===== src/rtl/bsg_link_piso_pkg.sv =====
`default_nettype none
// ============================================================================
// Module  : bsg_link_piso_pkg
// Purpose : Shared definitions for the link PISO stage. Provides the
//           beats-per-word and counter-width derivations and the beat-order
//           enumeration used to pick the output slice / shift direction.
// Revision: 1.0 - initial release
// ============================================================================
package bsg_link_piso_pkg;

    typedef enum logic {
        e_lsb_first = 1'b0,
        e_msb_first = 1'b1
    } beat_order_e;

    // Number of narrow beats carried by one wide word.
    function automatic int els_f(input int width, input int channel_width);
        return width / channel_width;
    endfunction

    // Beat counter width; never below one bit so the counter stays legal.
    function automatic int cnt_width_f(input int els);
        return (els < 2) ? 1 : $clog2(els);
    endfunction

    function automatic beat_order_e beat_order_f(input bit lsb_first);
        return lsb_first ? e_lsb_first : e_msb_first;
    endfunction

endpackage : bsg_link_piso_pkg
`default_nettype wire


===== src/rtl/bsg_link_piso_beat_counter.sv =====
`default_nettype none
// ============================================================================
// Module  : bsg_link_piso_beat_counter
// Purpose : Counts beats already sent for the word held in the PISO stage.
//           Clear has priority over increment; the count only returns to
//           zero through a clear (word load or final beat accepted).
// Ports   : clk       - clock, rising edge
//           rst_n     - asynchronous active-low reset
//           i_clear   - force count to zero
//           i_inc     - advance count by one
//           o_at_last - count equals ELS-1 (final beat of the word)
// Revision: 1.0 - initial release
// ============================================================================
module bsg_link_piso_beat_counter
    import bsg_link_piso_pkg::*;
#(
    parameter int ELS       = 4,
    parameter int CNT_WIDTH = 2
) (
    input  logic clk,
    input  logic rst_n,
    input  logic i_clear,
    input  logic i_inc,
    output logic o_at_last
);

    localparam logic [CNT_WIDTH-1:0] c_LAST = CNT_WIDTH'(ELS - 1);

    logic [CNT_WIDTH-1:0] r_cnt;

    always_ff @(posedge clk or negedge rst_n) begin
        if (!rst_n) begin
            r_cnt <= '0;
        end else if (i_clear) begin
            r_cnt <= '0;
        end else if (i_inc) begin
            r_cnt <= r_cnt + 1'b1;
        end
    end

    assign o_at_last = (r_cnt == c_LAST);

endmodule : bsg_link_piso_beat_counter
`default_nettype wire


===== src/rtl/bsg_link_piso_stage.sv =====
`default_nettype none
// ============================================================================
// Module  : bsg_link_piso_stage
// Purpose : Parallel-in serial-out stage between the two-element FIFO and
//           the link PHY. Dequeues one wide word at a time and emits it as
//           WIDTH_P/CHANNEL_WIDTH_P narrow beats on a ready/valid channel,
//           flagging the final beat. A new word is loaded in the same cycle
//           the final beat is accepted, so beats stream with no bubbles.
// Ports   : clk_i       - clock, rising edge
//           reset_i     - asynchronous active-low reset
//           v_i/data_i  - wide word from the FIFO (valid, data)
//           yumi_o      - dequeue strobe to the FIFO
//           v_o/data_o  - narrow beat valid / data
//           last_o      - current beat is the last of its word
//           ready_and_i - downstream accepts the beat
// Revision: 1.0 - initial release
// ============================================================================
module bsg_link_piso_stage
    import bsg_link_piso_pkg::*;
#(
    parameter int WIDTH_P         = 16,
    parameter int CHANNEL_WIDTH_P = 4,
    parameter bit LSB_FIRST_P     = 1'b1
) (
    input  logic                       clk_i,
    input  logic                       reset_i,
    input  logic                       v_i,
    input  logic [WIDTH_P-1:0]         data_i,
    output logic                       yumi_o,
    output logic                       v_o,
    output logic [CHANNEL_WIDTH_P-1:0] data_o,
    output logic                       last_o,
    input  logic                       ready_and_i
);

    // WIDTH_P must be a multiple of CHANNEL_WIDTH_P with at least two beats.
    localparam int          c_ELS       = els_f(WIDTH_P, CHANNEL_WIDTH_P);
    localparam int          c_CNT_WIDTH = cnt_width_f(c_ELS);
    localparam beat_order_e c_ORDER     = beat_order_f(LSB_FIRST_P);

    logic                 r_full;
    logic [WIDTH_P-1:0]   r_shreg;
    logic [WIDTH_P-1:0]   w_shifted;
    logic                 w_at_last;
    logic                 w_send;
    logic                 w_done;
    logic                 w_yumi;

    // Outputs depend on registers only (yumi_o excepted).
    assign v_o    = r_full;
    assign last_o = r_full & w_at_last;

    assign w_send = r_full & ready_and_i;
    assign w_done = w_send & w_at_last;
    // Gated by reset so the FIFO is never dequeued while the stage is held.
    assign w_yumi = reset_i & v_i & (~r_full | w_done);
    assign yumi_o = w_yumi;

    // The output slice sits at the end the shift moves toward; zero fill.
    generate
        if (c_ORDER == e_lsb_first) begin : g_lsb_first
            assign data_o    = r_shreg[CHANNEL_WIDTH_P-1:0];
            assign w_shifted = r_shreg >> CHANNEL_WIDTH_P;
        end else begin : g_msb_first
            assign data_o    = r_shreg[WIDTH_P-1 -: CHANNEL_WIDTH_P];
            assign w_shifted = r_shreg << CHANNEL_WIDTH_P;
        end
    endgenerate

    always_ff @(posedge clk_i or negedge reset_i) begin
        if (!reset_i) begin
            r_full  <= 1'b0;
            r_shreg <= '0;
        end else if (w_yumi) begin
            r_full  <= 1'b1;
            r_shreg <= data_i;
        end else if (w_done) begin
            r_full  <= 1'b0;
        end else if (w_send) begin
            r_shreg <= w_shifted;
        end
    end

    bsg_link_piso_beat_counter #(
        .ELS       (c_ELS),
        .CNT_WIDTH (c_CNT_WIDTH)
    ) u_beat_counter (
        .clk       (clk_i),
        .rst_n     (reset_i),
        .i_clear   (w_yumi | w_done),
        .i_inc     (w_send),
        .o_at_last (w_at_last)
    );

endmodule : bsg_link_piso_stage
`default_nettype wire


===== config.mk =====
export PLATFORM = asap7
export DESIGN_NAME = bsg_link_piso_stage
export DESIGN_NICKNAME = d
export VERILOG_FILES = /design/src/rtl/bsg_link_piso_pkg.sv /design/src/rtl/bsg_link_piso_beat_counter.sv /design/src/rtl/bsg_link_piso_stage.sv
export SDC_FILE = /design/constraint.sdc
export NUM_CORES = 1
export LEC_CHECK = 0
export ABC_CLOCK_PERIOD_IN_PS = 450
export BUFFER_PORTS_ARGS = -buffer_cell BUFx2_ASAP7_75t_R
export CAP_MARGIN = 40
export CORE_UTILIZATION = 50
export CORNER = BC
export DETAILED_ROUTE_END_ITERATION = 12
export PLACE_DENSITY = 0.81
export SLEW_MARGIN = 20
export SYNTH_ARGS = -nofsm -noshare
export SYNTH_HDL_FRONTEND = slang
export SYNTH_SLANG_ARGS = --single-unit

===== constraint.sdc =====
# times in ps, capacitances in fF
create_clock -name clk_i -period 450 [get_ports clk_i]
set_input_delay 90 -clock clk_i [delete_from_list [all_inputs] [get_ports clk_i]]
set_output_delay 90 -clock clk_i [all_outputs]
set_load 0.5 [all_outputs]

* After elaboration in Yosys (flattened, before gate mapping)
Index checks and enable logic that the tools add are counted.
** Storage, ports and cells
- Bits in registers :: 19
- Input port bits :: 20
- Output and inout bits :: 7
- Word-level logic and storage cells :: 25
** Operators by class
- Add/subtract/negate cells :: 1
- Eq/ne operators :: 2
- Multiplexer cells :: 7
- Bitwise gates (word level) :: 8
- Reductions and logical operators :: 4
** Operator list (number)
- two-way mux 16 bit :: 3
- nonzero test 2 bit :: 3
- AND 1 bit :: 5
- two-way mux 2 bit :: 2
- adder 2 x 1 -> 2 bit (second input constant) :: 1
- == test 2 bit (second input constant) :: 1
- two-way mux 1 bit :: 2
- inequality test 2 x 1 -> 1 bit (second input constant) :: 1
- OR 1 bit :: 2
- AND reduction 2 bit :: 1
- NOT 1 bit :: 1

* Longest topological paths before layout
Gate-level depths: netlist (run 1).
- Depth after elaboration :: 6
- Depth in mapped cells :: 5
- Depth with buffers taken out :: 4

* By module
From an unflattened synthesis (run 1), not the netlist that was laid out.
** Second synthesis, totals
- Cells, all modules :: 142
- Area total of the unflattened synthesis :: 18.502 µm²
** Modules (own cells, without submodules)
- bsg_link_piso_stage :: instances 1, cells each 131, area each 16.957 µm², seq. area each 6.444 µm²
- bsg_link_piso_beat_counter :: instances 1, cells each 11, area each 1.545 µm², seq. area each 0.758 µm²

* Worst setup path before layout (run 1)
Ideal clock, no wire load.
- Path kind :: input to output
- Start point :: in ready_and_i
- End point :: out yumi_o
- Arrival :: 148.3 ps
- Slack :: 211.7 ps
- Stages on the path :: 4
- Path through :: AO21x2 > NAND2x2 > BUFx12f > INVx1
** Between the ends
- Word-level cells in the longest chain between the ends :: 4
** Ends and longest elaborated chain
- start: declaration :: line bsg_link_piso_stage.sv:33 : input logic ready_and_i
- AND 1 bit :: line bsg_link_piso_stage.sv:53 : assign w_send = r_full & ready_and_i;
- AND 1 bit :: line bsg_link_piso_stage.sv:54 : assign w_done = w_send & w_at_last;
- OR 1 bit :: line bsg_link_piso_stage.sv:56 : assign w_yumi = reset_i & v_i & (~r_full | w_done);
- AND 1 bit :: line bsg_link_piso_stage.sv:56
- end: declaration :: line bsg_link_piso_stage.sv:29 : output logic yumi_o,
No other way between the ends.

* Worst setup path in the final report (run 1)
- Start point :: in reset_i
- End point :: out yumi_o
** Between the ends
- Word-level cells in the longest chain between the ends :: 2
** Ends and longest elaborated chain
- start: declaration :: line bsg_link_piso_stage.sv:26 : input logic reset_i,
- AND 1 bit (2 in a row) :: line bsg_link_piso_stage.sv:56
No other way between the ends.

==> results.toml, run 1 <==
[worst_setup_path]
crit_fanout = 21
cp-end-kind = "primary output"
start_kind = "input port"
critical_path_class = "input port to primary output"
crit_required_ps = 360
cp.arrival_ps = 213

[power_and_ir_drop]
clkPwrFrac_pct = 11.1
comb_power_share_pct = 45.0
powerDensity_nw_per_um2 = 16300
seqPwrFrac_pct = 43.9
p_int_uw = 181
p_leak_uw = 0.00675
peakVddDrop_mv = 6.13
swShare_pct = 34.5
power.net_switching_uw = 95.5

[clock_network]
cts_resized = 0
clock_path_buffers = 2
cts-buffers-inserted = 3
cts-hold-fix-buffers = 0
cts_tree = "done"
cts_sinks = 19
root_buffer = "BUFx2"
h-tree-depth = 1
postCtsSetupRepairBufs = 0
clk_pin_slew_ps = 23
clk_latency_ps = 33

[detailed_routing]
via_count = 920
antenna_left = 0
wl_m4_um = 26
drtIter0Drc = 27
routed_via_density = 5.58
drt_wl_total_um = 231
first_pass_iters = 3
wl_m3_um = 114
wl_per_cell_um = 1.40
drt-m2-wl_um = 77
drc = 0

[synth]
synthXorXnorAreaFrac_pct = 0
synth_compound_gate_area_share_pct = 24.5
syn_area_um2 = 13.8
async_reset_ff_share_pct = 100
yosys.area_share.simple_pct = 8.58
synth_area_leaders = "DFFASRHQNx1, OA222x2, INVx1, OAI22x1, BUFx2"
synth_fa_ha_area_share_pct = 0
synth_top_flop_cell = "DFFASRHQNx1"
synth-seq-area-share_pct = 52.3
ys_types = 21
synth_comb_area_leader = "compound AO/OA/AOI/OAI gates"
synth.avg_cell_area_um2 = 0.158
netlist.area_leader.share_pct = 52.3
ys_ff_latch = 19
netlist_instances = 87
synth.most_common_cell = "INVx1"
synth_area_leader_cell = "DFFASRHQNx1"
synthTopCellsByCount = "INVx1, DFFASRHQNx1, OA222x2, BUFx2, OAI22x1"
yosysWarnings = 1

[timing]
setup_tns_ps = 0
period_needed_ps = 303
final-max-slew-violation-count = 0
relSlewSlack_pct = 79.4
setup_viol_count_final = 0
setup_slack_ps = 147
worstMarginPinSlew_ps = 65.8
fin_skew_ps = 2.44
period_share_pct = 67.3
grt_setup_unrepaired = "false"
clock.fmax_ghz = 3.30
finalHoldViolCount = 0

[finish]
syn2layout_area_growth_pct = 23.3
register_area_um2 = 7.20
nets = 148
fin_cells = 165
fin_util_pct = 63.8
layout-drive-gt1-share_pct = 39.4
multi_input_area_um2 = 4.55
n_antenna_cell = 0
n_fill_cell = 154

[die]
ios = 27
die_y_um = 7.25
core_um2 = 26.6
die_w_um = 7.25
die-area_um2 = 52.5
start_util_pct = 51.8
fp-row-count = 19

[global_route]
overflow = 0
grtUsageTotal_pct = 5.98
grt_pass1_wl_um = 392
grt_max_degree = 22
grt_pass1_vias = 974

[placement]
dp_hpwl_um = 178
gp_congestion = 0.459
io_buffers = 26
dp_slack_ps = 149
placed_cells = 161

[flow_run]
maxCapViolCount = 0

[outcome]
status = "finished clean"

[worst_hold_path]
hold_class = "flip-flop to flip-flop"
[layout make-up]
class / count / area share [%]
Clock buffer: 4 / 1.72
Inverter: 25 / 6.44
Multi-Input combinational cell: 34 / 26.8
Sequential cell: 19 / 42.4
Tap cell: 38 / 6.53
Tie cell: 19 / 4.90
Timing Repair Buffer: 26 / 11.2
[through the flow]
step | hold WS [ps] | total power, µW | area (µm²)
global route | 40.8 | 287 | 17.0
floorplan | 37.4 | 239 | 14.6
CTS | 39.1 | 278 | 17.0
detailed placement | 38.6 | 249 | 16.7
global placement | 38.5 | 245 | 16.7
finish | 38.8 | 277 | 17.0
[flip-flops by register name, indices dropped and copies added, names as in the netlist]
name	cells
r_shreg	16
u_beat_counter.r_cnt	2
v_o	1
[critical path, cell delays in order]
cell	delay (ps)
BUFx2	32
AND2x2	31
NAND2x2	29
INVx1	10
BUFx2	15
[kinds of logic after synthesis]
logic type / count (synthesis)
buffers and inverters: 33
AO/OA/AOI/OAI: 23
flip-flops: 19
AND/OR/NAND/NOR: 11
other: 1
[final timing paths]
check / start / end / slack, ps / cells after the start
setup / recovery: reset_i / yumi_o / 147 / 5
max in group asynchronous: reset_i / v_o / 373 / 1
setup reg to reg: u_beat_counter.r_cnt[0] / r_shreg[10] / 272 / 4
hold reg to reg: r_shreg[15] / r_shreg[15] / 39 / 1
hold / removal: r_shreg[15] / r_shreg[15] / 39 / 1
min in group asynchronous: reset_i / r_shreg[14] / 63 / 1
[layer usage]
layer,track usage (%),vias to the layer above,part of all wire [%]
M7,0,-,0
M6,0,0,0
M5,2.24,0,5.2
M4,2.68,16,11
M3,12.5,58,49
M2,11.9,492,33
M1,-,354,-
[power groups by stage]
stage / Combinational [µW] / Clock, µW / Sequential, µW
finish: 125 / 30.6 / 121
global placement: 122 / 0 / 123
global route: 131 / 33.1 / 123
CTS: 125 / 30.7 / 122
detailed placement: 125 / 0 / 124
floorplan: 120 / 0 / 119
[cells in the final DEF, fill, tap and decap left out, types with 2 or more instances in the layout]
master / instances
INVx1: 25
OA21x2: 2
AO21x1: 3
NAND2x1: 2
TIEHIx1: 19
OAI22x1: 4
NOR2x2: 2
OA222x2: 12
DFFASRHQNx1: 19
OR3x1: 2
BUFx2: 30
Note: power is estimated with default switching activity, not from simulation.
==> inputs of run 2 (changes only) <==
--- a/config.mk
+++ b/config.mk
@@ -5,13 +5,13 @@
 export SDC_FILE = /design/constraint.sdc
 export NUM_CORES = 1
 export LEC_CHECK = 0
-export ABC_CLOCK_PERIOD_IN_PS = 450
+export ABC_CLOCK_PERIOD_IN_PS = 270
 export BUFFER_PORTS_ARGS = -buffer_cell BUFx2_ASAP7_75t_R
 export CAP_MARGIN = 40
-export CORE_UTILIZATION = 50
+export CORE_UTILIZATION = 47
 export CORNER = BC
 export DETAILED_ROUTE_END_ITERATION = 12
-export PLACE_DENSITY = 0.81
+export PLACE_DENSITY = 0.8
 export SLEW_MARGIN = 20
 export SYNTH_ARGS = -nofsm -noshare
 export SYNTH_HDL_FRONTEND = slang
==> constraint.sdc (replaced) <==
# times in ps, capacitances in fF
create_clock -name clk_i -period 270 [get_ports clk_i]
set_input_delay 54 -clock clk_i [delete_from_list [all_inputs] [get_ports clk_i]]
set_output_delay 54 -clock clk_i [all_outputs]
set_load 0.5 [all_outputs]
==> run 2 against run 1 <==
Global-route usage down 0.20 points. Combinational power increased by 65%. Sequential power is 67% higher. First-iteration DRC count is 56% lower. Via count up 2.9%. Register-to-register slack lost 180 ps. Setup slack worse by 120 ps. Sequential share of layout area fell by 0.22 points. Final cell count increased by 0.61%. Highest routed layer unchanged.
==> results.toml, run 2 (synthesized netlist as in run 1, its figures left out) <==
[die]
die_w_um = 7.41
start_util_pct = 50.2
core_um2 = 27.4
die_y_um = 7.41
fp-row-count = 19
ios = 27
die-area_um2 = 54.9

[timing]
setup_viol_count_final = 0
setup_slack_ps = 28.7
relSlewSlack_pct = 82.8
setup_tns_ps = 0
final-max-slew-violation-count = 0
period_needed_ps = 241
clock.fmax_ghz = 4.14
grt_setup_unrepaired = "false"
period_share_pct = 89.4
finalHoldViolCount = 0
fin_skew_ps = 2.81
worstMarginPinSlew_ps = 55.2

[worst_hold_path]
hold_start = "data_i[12]"
min_delay_path_depth = 3
hold_class = "input port to flip-flop"
holdPathEnd = "r_shreg[12]"

[clock_network]
root_buffer = "BUFx2"
cts_resized = 0
clk_pin_slew_ps = 24
clk_latency_ps = 33
cts_tree = "done"
clock_path_buffers = 2
cts_sinks = 19
h-tree-depth = 1
cts-hold-fix-buffers = 0
postCtsSetupRepairBufs = 0
cts-buffers-inserted = 3

[finish]
syn2layout_area_growth_pct = 23.9
nets = 149
n_fill_cell = 151
largest_reg_flops = 16
n_antenna_cell = 0
mostFrequentLayoutCells = "BUFx2, INVx1, DFFASRHQNx1, TIEHIx1, OA222x2"
layout-drive-gt1-share_pct = 39.8
regMostFlops = "r_shreg"
final_common_cell = "BUFx2"

[worst_setup_path]
r2r-end = "r_shreg[1]"
crit_required_ps = 216
critPathMaxStageDelay_ps = 58
rr_worst_depth = 4
r2r-start = "u_beat_counter.r_cnt[0]"
cp-end-kind = "primary output"
crit_slowest_cell = "DFFASRHQNx1"
start_kind = "flip-flop"
cp.arrival_ps = 187
rrSetupSlack_ps = 91
critical_path_class = "flip-flop to primary output"
path_cells = "NOR2x2, AO21x2, NAND2x2, INVx1, BUFx2"
crit_fanout = 17

[detailed_routing]
drtIter0Drc = 12
antenna_left = 0
wl_per_cell_um = 1.43
via_count = 947
drt_wl_total_um = 237
drc = 0
routed_via_density = 5.70
first_pass_iters = 2

[outcome]
status = "finished clean"

[global_route]
overflow = 0
grtUsageTotal_pct = 5.77
grt_pass1_wl_um = 418
grt_pass1_vias = 934
grt_max_degree = 21

[flow_run]
maxCapViolCount = 0

[placement]
gp_congestion = 0.476
io_buffers = 26
dp_slack_ps = 68.7
dp_hpwl_um = 186

[power_and_ir_drop]
peakVddDrop_mv = 10.5
powerDensity_nw_per_um2 = 27000
p_leak_uw = 0.00682
run 2: cell types whose count changed in the layout (fill, tap and decap cells not counted), sizes merged:
| cell | delta |
|---|---|
| BUF | +1 |
run 2: worst max path at each step:
stage	startpoint	endpoint	slack, ps
finish	u_beat_counter.r_cnt[0]	yumi_o	29
global placement	ready_and_i	yumi_o	70
CTS	u_beat_counter.r_cnt[0]	yumi_o	29
detailed placement	ready_and_i	yumi_o	69
floorplan	u_beat_counter.r_cnt[0]	yumi_o	87
global route	u_beat_counter.r_cnt[0]	yumi_o	19
run 2: where the power goes:
group | internal [µW] | switching, µW | total [µW]
registers | 172 | 30.8 | 202
clock network | 19.8 | 31.7 | 51.5
logic | 111 | 95.4 | 206
run 2: area by class of cell:
| type | instances | area, µm² | area share [%] |
|---|---|---|---|
| clock buffer | 4 | 0.292 | 1.71 |
| inverter | 25 | 1.09 | 6.41 |
| multi-input combinational | 34 | 4.55 | 26.7 |
| sequential | 19 | 7.20 | 42.2 |
| tap | 38 | 1.11 | 6.50 |
| tie | 19 | 0.831 | 4.87 |
| timing repair buffer | 27 | 1.98 | 11.6 |
run 2: per-stage QoR:
stage | total power [µW] | instance area (µm²) | util (%) | hold WS (ps) | instances
4_1_cts | 462 | 17.1 | 62.2 | 28.8 | 166
2_1_floorplan | 398 | 14.6 | - | 37.1 | 105
5_1_grt | 478 | 17.1 | 62.2 | 27.1 | 166
3_3_place_gp | 409 | 16.8 | 61.1 | 38.5 | 162
3_5_place_dp | 414 | 16.8 | 61.1 | 38.4 | 162
6_report | 460 | 17.1 | 62.2 | 28.8 | 166
run 2: worst max-delay path: cells and delay by family, from the launching register on:
kind / cells / cell delay [ps]
AND/OR/NAND/NOR: 2 / 44
AO/OA/AOI/OAI: 1 / 24
flip-flops: 1 / 58
buffers and inverters: 2 / 25
run 2: routing by layer:
layer / routed length (µm) / vias up / part of all wire (%) / global-route usage (%)
M7: 0 / - / 0 / 0
M6: 0 / 0 / 0 / 0
M5: 12 / 0 / 5.1 / 2.54
M4: 26 / 19 / 11 / 2.63
M3: 114 / 70 / 48 / 10.9
M2: 83 / 502 / 35 / 12.4
M1: - / 356 / - / -
==> inputs of run 3 (changes only) <==
--- a/config.mk
+++ b/config.mk
@@ -11,7 +11,7 @@
 export CORE_UTILIZATION = 47
 export CORNER = BC
 export DETAILED_ROUTE_END_ITERATION = 12
-export PLACE_DENSITY = 0.8
+export PLACE_DENSITY = 0.86
 export SLEW_MARGIN = 20
 export SYNTH_ARGS = -nofsm -noshare
 export SYNTH_HDL_FRONTEND = slang
==> run 3 against run 2 <==
Die area unchanged. Setup slack worse by 2.5 ps. Worst hold slack worse by 1.6 ps. Sequential power about the same. Count of clock-buffer cells in the layout unchanged. Sequential share of layout area unchanged. Fmax down 1.0%. Final cell count unchanged. Register-to-register slack worse by 2 ps. Combinational power about the same. First-iteration DRC count up 42%. Critical path type unchanged. Largest cell class unchanged. Highest routed layer unchanged.
==> results.toml, run 3 (synthesized netlist as in run 1, its figures left out) <==
[global_route]
grt_pass1_wl_um = 387
grt_pass1_vias = 890
busiest_layer = "M2"
m3_usage_pct = 9.56
grtUsagem4_pct = 2.05
grt_max_degree = 21
use_m2_pct = 12.0
overflow = 0
grtUsageTotal_pct = 5.44

[finish]
syn2layout_area_growth_pct = 23.9
nets = 149
regMostFlops = "r_shreg"
final_area_um2 = 17.1
mostFrequentLayoutCells = "BUFx2, INVx1, DFFASRHQNx1, TIEHIx1, OA222x2"
largest_reg_flops = 16
n_fill_cell = 151
final_common_cell = "BUFx2"
n_antenna_cell = 0
layout-drive-gt1-share_pct = 39.8

[worst_setup_path]
path_cells = "NOR2x2, AO21x2, NAND2x2, INVx1, BUFx2"
r2r-end = "r_shreg[10]"
cp.arrival_ps = 190
crit_fanout = 17
cp-end-kind = "primary output"
critical_path_class = "flip-flop to primary output"
rr_worst_depth = 4
r2r-start = "u_beat_counter.r_cnt[0]"
critPathMaxStageDelay_ps = 58
crit_slowest_cell = "DFFASRHQNx1"
crit_required_ps = 216
rrSetupSlack_ps = 90
start_kind = "flip-flop"

[die]
start_util_pct = 50.2
ios = 27
die_w_um = 7.41
die-area_um2 = 54.9
die_y_um = 7.41
fp-row-count = 19
core_um2 = 27.4

[detailed_routing]
routed_via_density = 5.70
drc = 0
via_count = 946
drtIter0Drc = 17
first_pass_iters = 2
wl_per_cell_um = 1.43
drt_wl_total_um = 237
antenna_left = 0

[timing]
setup_viol_count_final = 0
relSlewSlack_pct = 82.6
grt_setup_unrepaired = "false"
clock.fmax_ghz = 4.10
worstMarginPinSlew_ps = 55.7
final-max-slew-violation-count = 0
period_needed_ps = 244
setup_tns_ps = 0
finalHoldViolCount = 0
fin_skew_ps = 3.12
period_share_pct = 90.3

[clock_network]
cts_tree = "done"
root_buffer = "BUFx2"
postCtsSetupRepairBufs = 0
h-tree-depth = 1
cts-hold-fix-buffers = 0
clk_pin_slew_ps = 24
cts_sinks = 19
cts-buffers-inserted = 3
clk_latency_ps = 34
clock_path_buffers = 2
cts_resized = 0

[placement]
io_buffers = 26
gp_congestion = 0.462
dpl-instance-area_um2 = 16.8
dp_hpwl_um = 183

[outcome]
status = "finished clean"

[power_and_ir_drop]
peakVddDrop_mv = 11.1
p_leak_uw = 0.00682
powerDensity_nw_per_um2 = 27100

[worst_hold_path]
hold_class = "input port to flip-flop"
holdPathEnd = "r_shreg[12]"
hold_start = "data_i[12]"
min_delay_path_depth = 3

[flow_run]
maxCapViolCount = 0
run 3: cell counts in the layout (fill, tap and decap cells not counted):
No cell type changed its count.
run 3: how the worst max path moves through the flow:
| stage | from | to | slack (ps) | cells after the start |
|---|---|---|---|---|
| 3_3_place_gp | reset_i | r_shreg[2] | 71 | 6 |
| 5_1_grt | u_beat_counter.r_cnt[0] | yumi_o | 22 | 5 |
| 3_5_place_dp | reset_i | r_shreg[2] | 69 | 6 |
| 6_report | u_beat_counter.r_cnt[0] | yumi_o | 26 | 5 |
| 4_1_cts | u_beat_counter.r_cnt[0] | yumi_o | 30 | 5 |
| 2_1_floorplan | u_beat_counter.r_cnt[0] | yumi_o | 87 | 5 |
run 3: routing by layer:
layer  up-vias  wire length, µm
M7           -                0
M6           0                0
M5           0               16
M4          20               19
M3          58              113
M2         512               87
M1         356                -
run 3: layout make-up:
type	count	area, µm²	share of cell area [%]
Sequential cell	19	7.20	42.2
Multi-Input combinational cell	34	4.55	26.7
Timing Repair Buffer	27	1.98	11.6
Tap cell	38	1.11	6.50
Inverter	25	1.09	6.41
Tie cell	19	0.831	4.87
Clock buffer	4	0.292	1.71
run 3: power by group:
part	total [µW]	internal, µW	leakage [µW]	switching [µW]
logic	207	111	0.00440	96.3
clock network	52.0	19.8	0.000174	32.1
registers	202	172	0.00224	30.7
total	462	302	0.00682	159
run 3: stage by stage:
stage	hold WS, ps	power, µW	std cells	worst slack [ps]	utilization [%]
floorplan	37.1	398	105	87.1	-
global placement	38.4	408	162	70.6	61.1
detailed placement	38.5	413	162	68.9	61.1
CTS	27.5	463	166	30.0	62.2
global route	25.8	476	166	22.2	62.2
finish	27.2	462	166	26.2	62.2
run 3: critical path, delay by kind of cell, from the launching register on:
kind | cells | cell delay (ps)
and+or+nand+nor | 2 | 44
DFF | 1 | 58
buffers and inverters | 2 | 24
AOI/OAI and AO/OA | 1 | 24
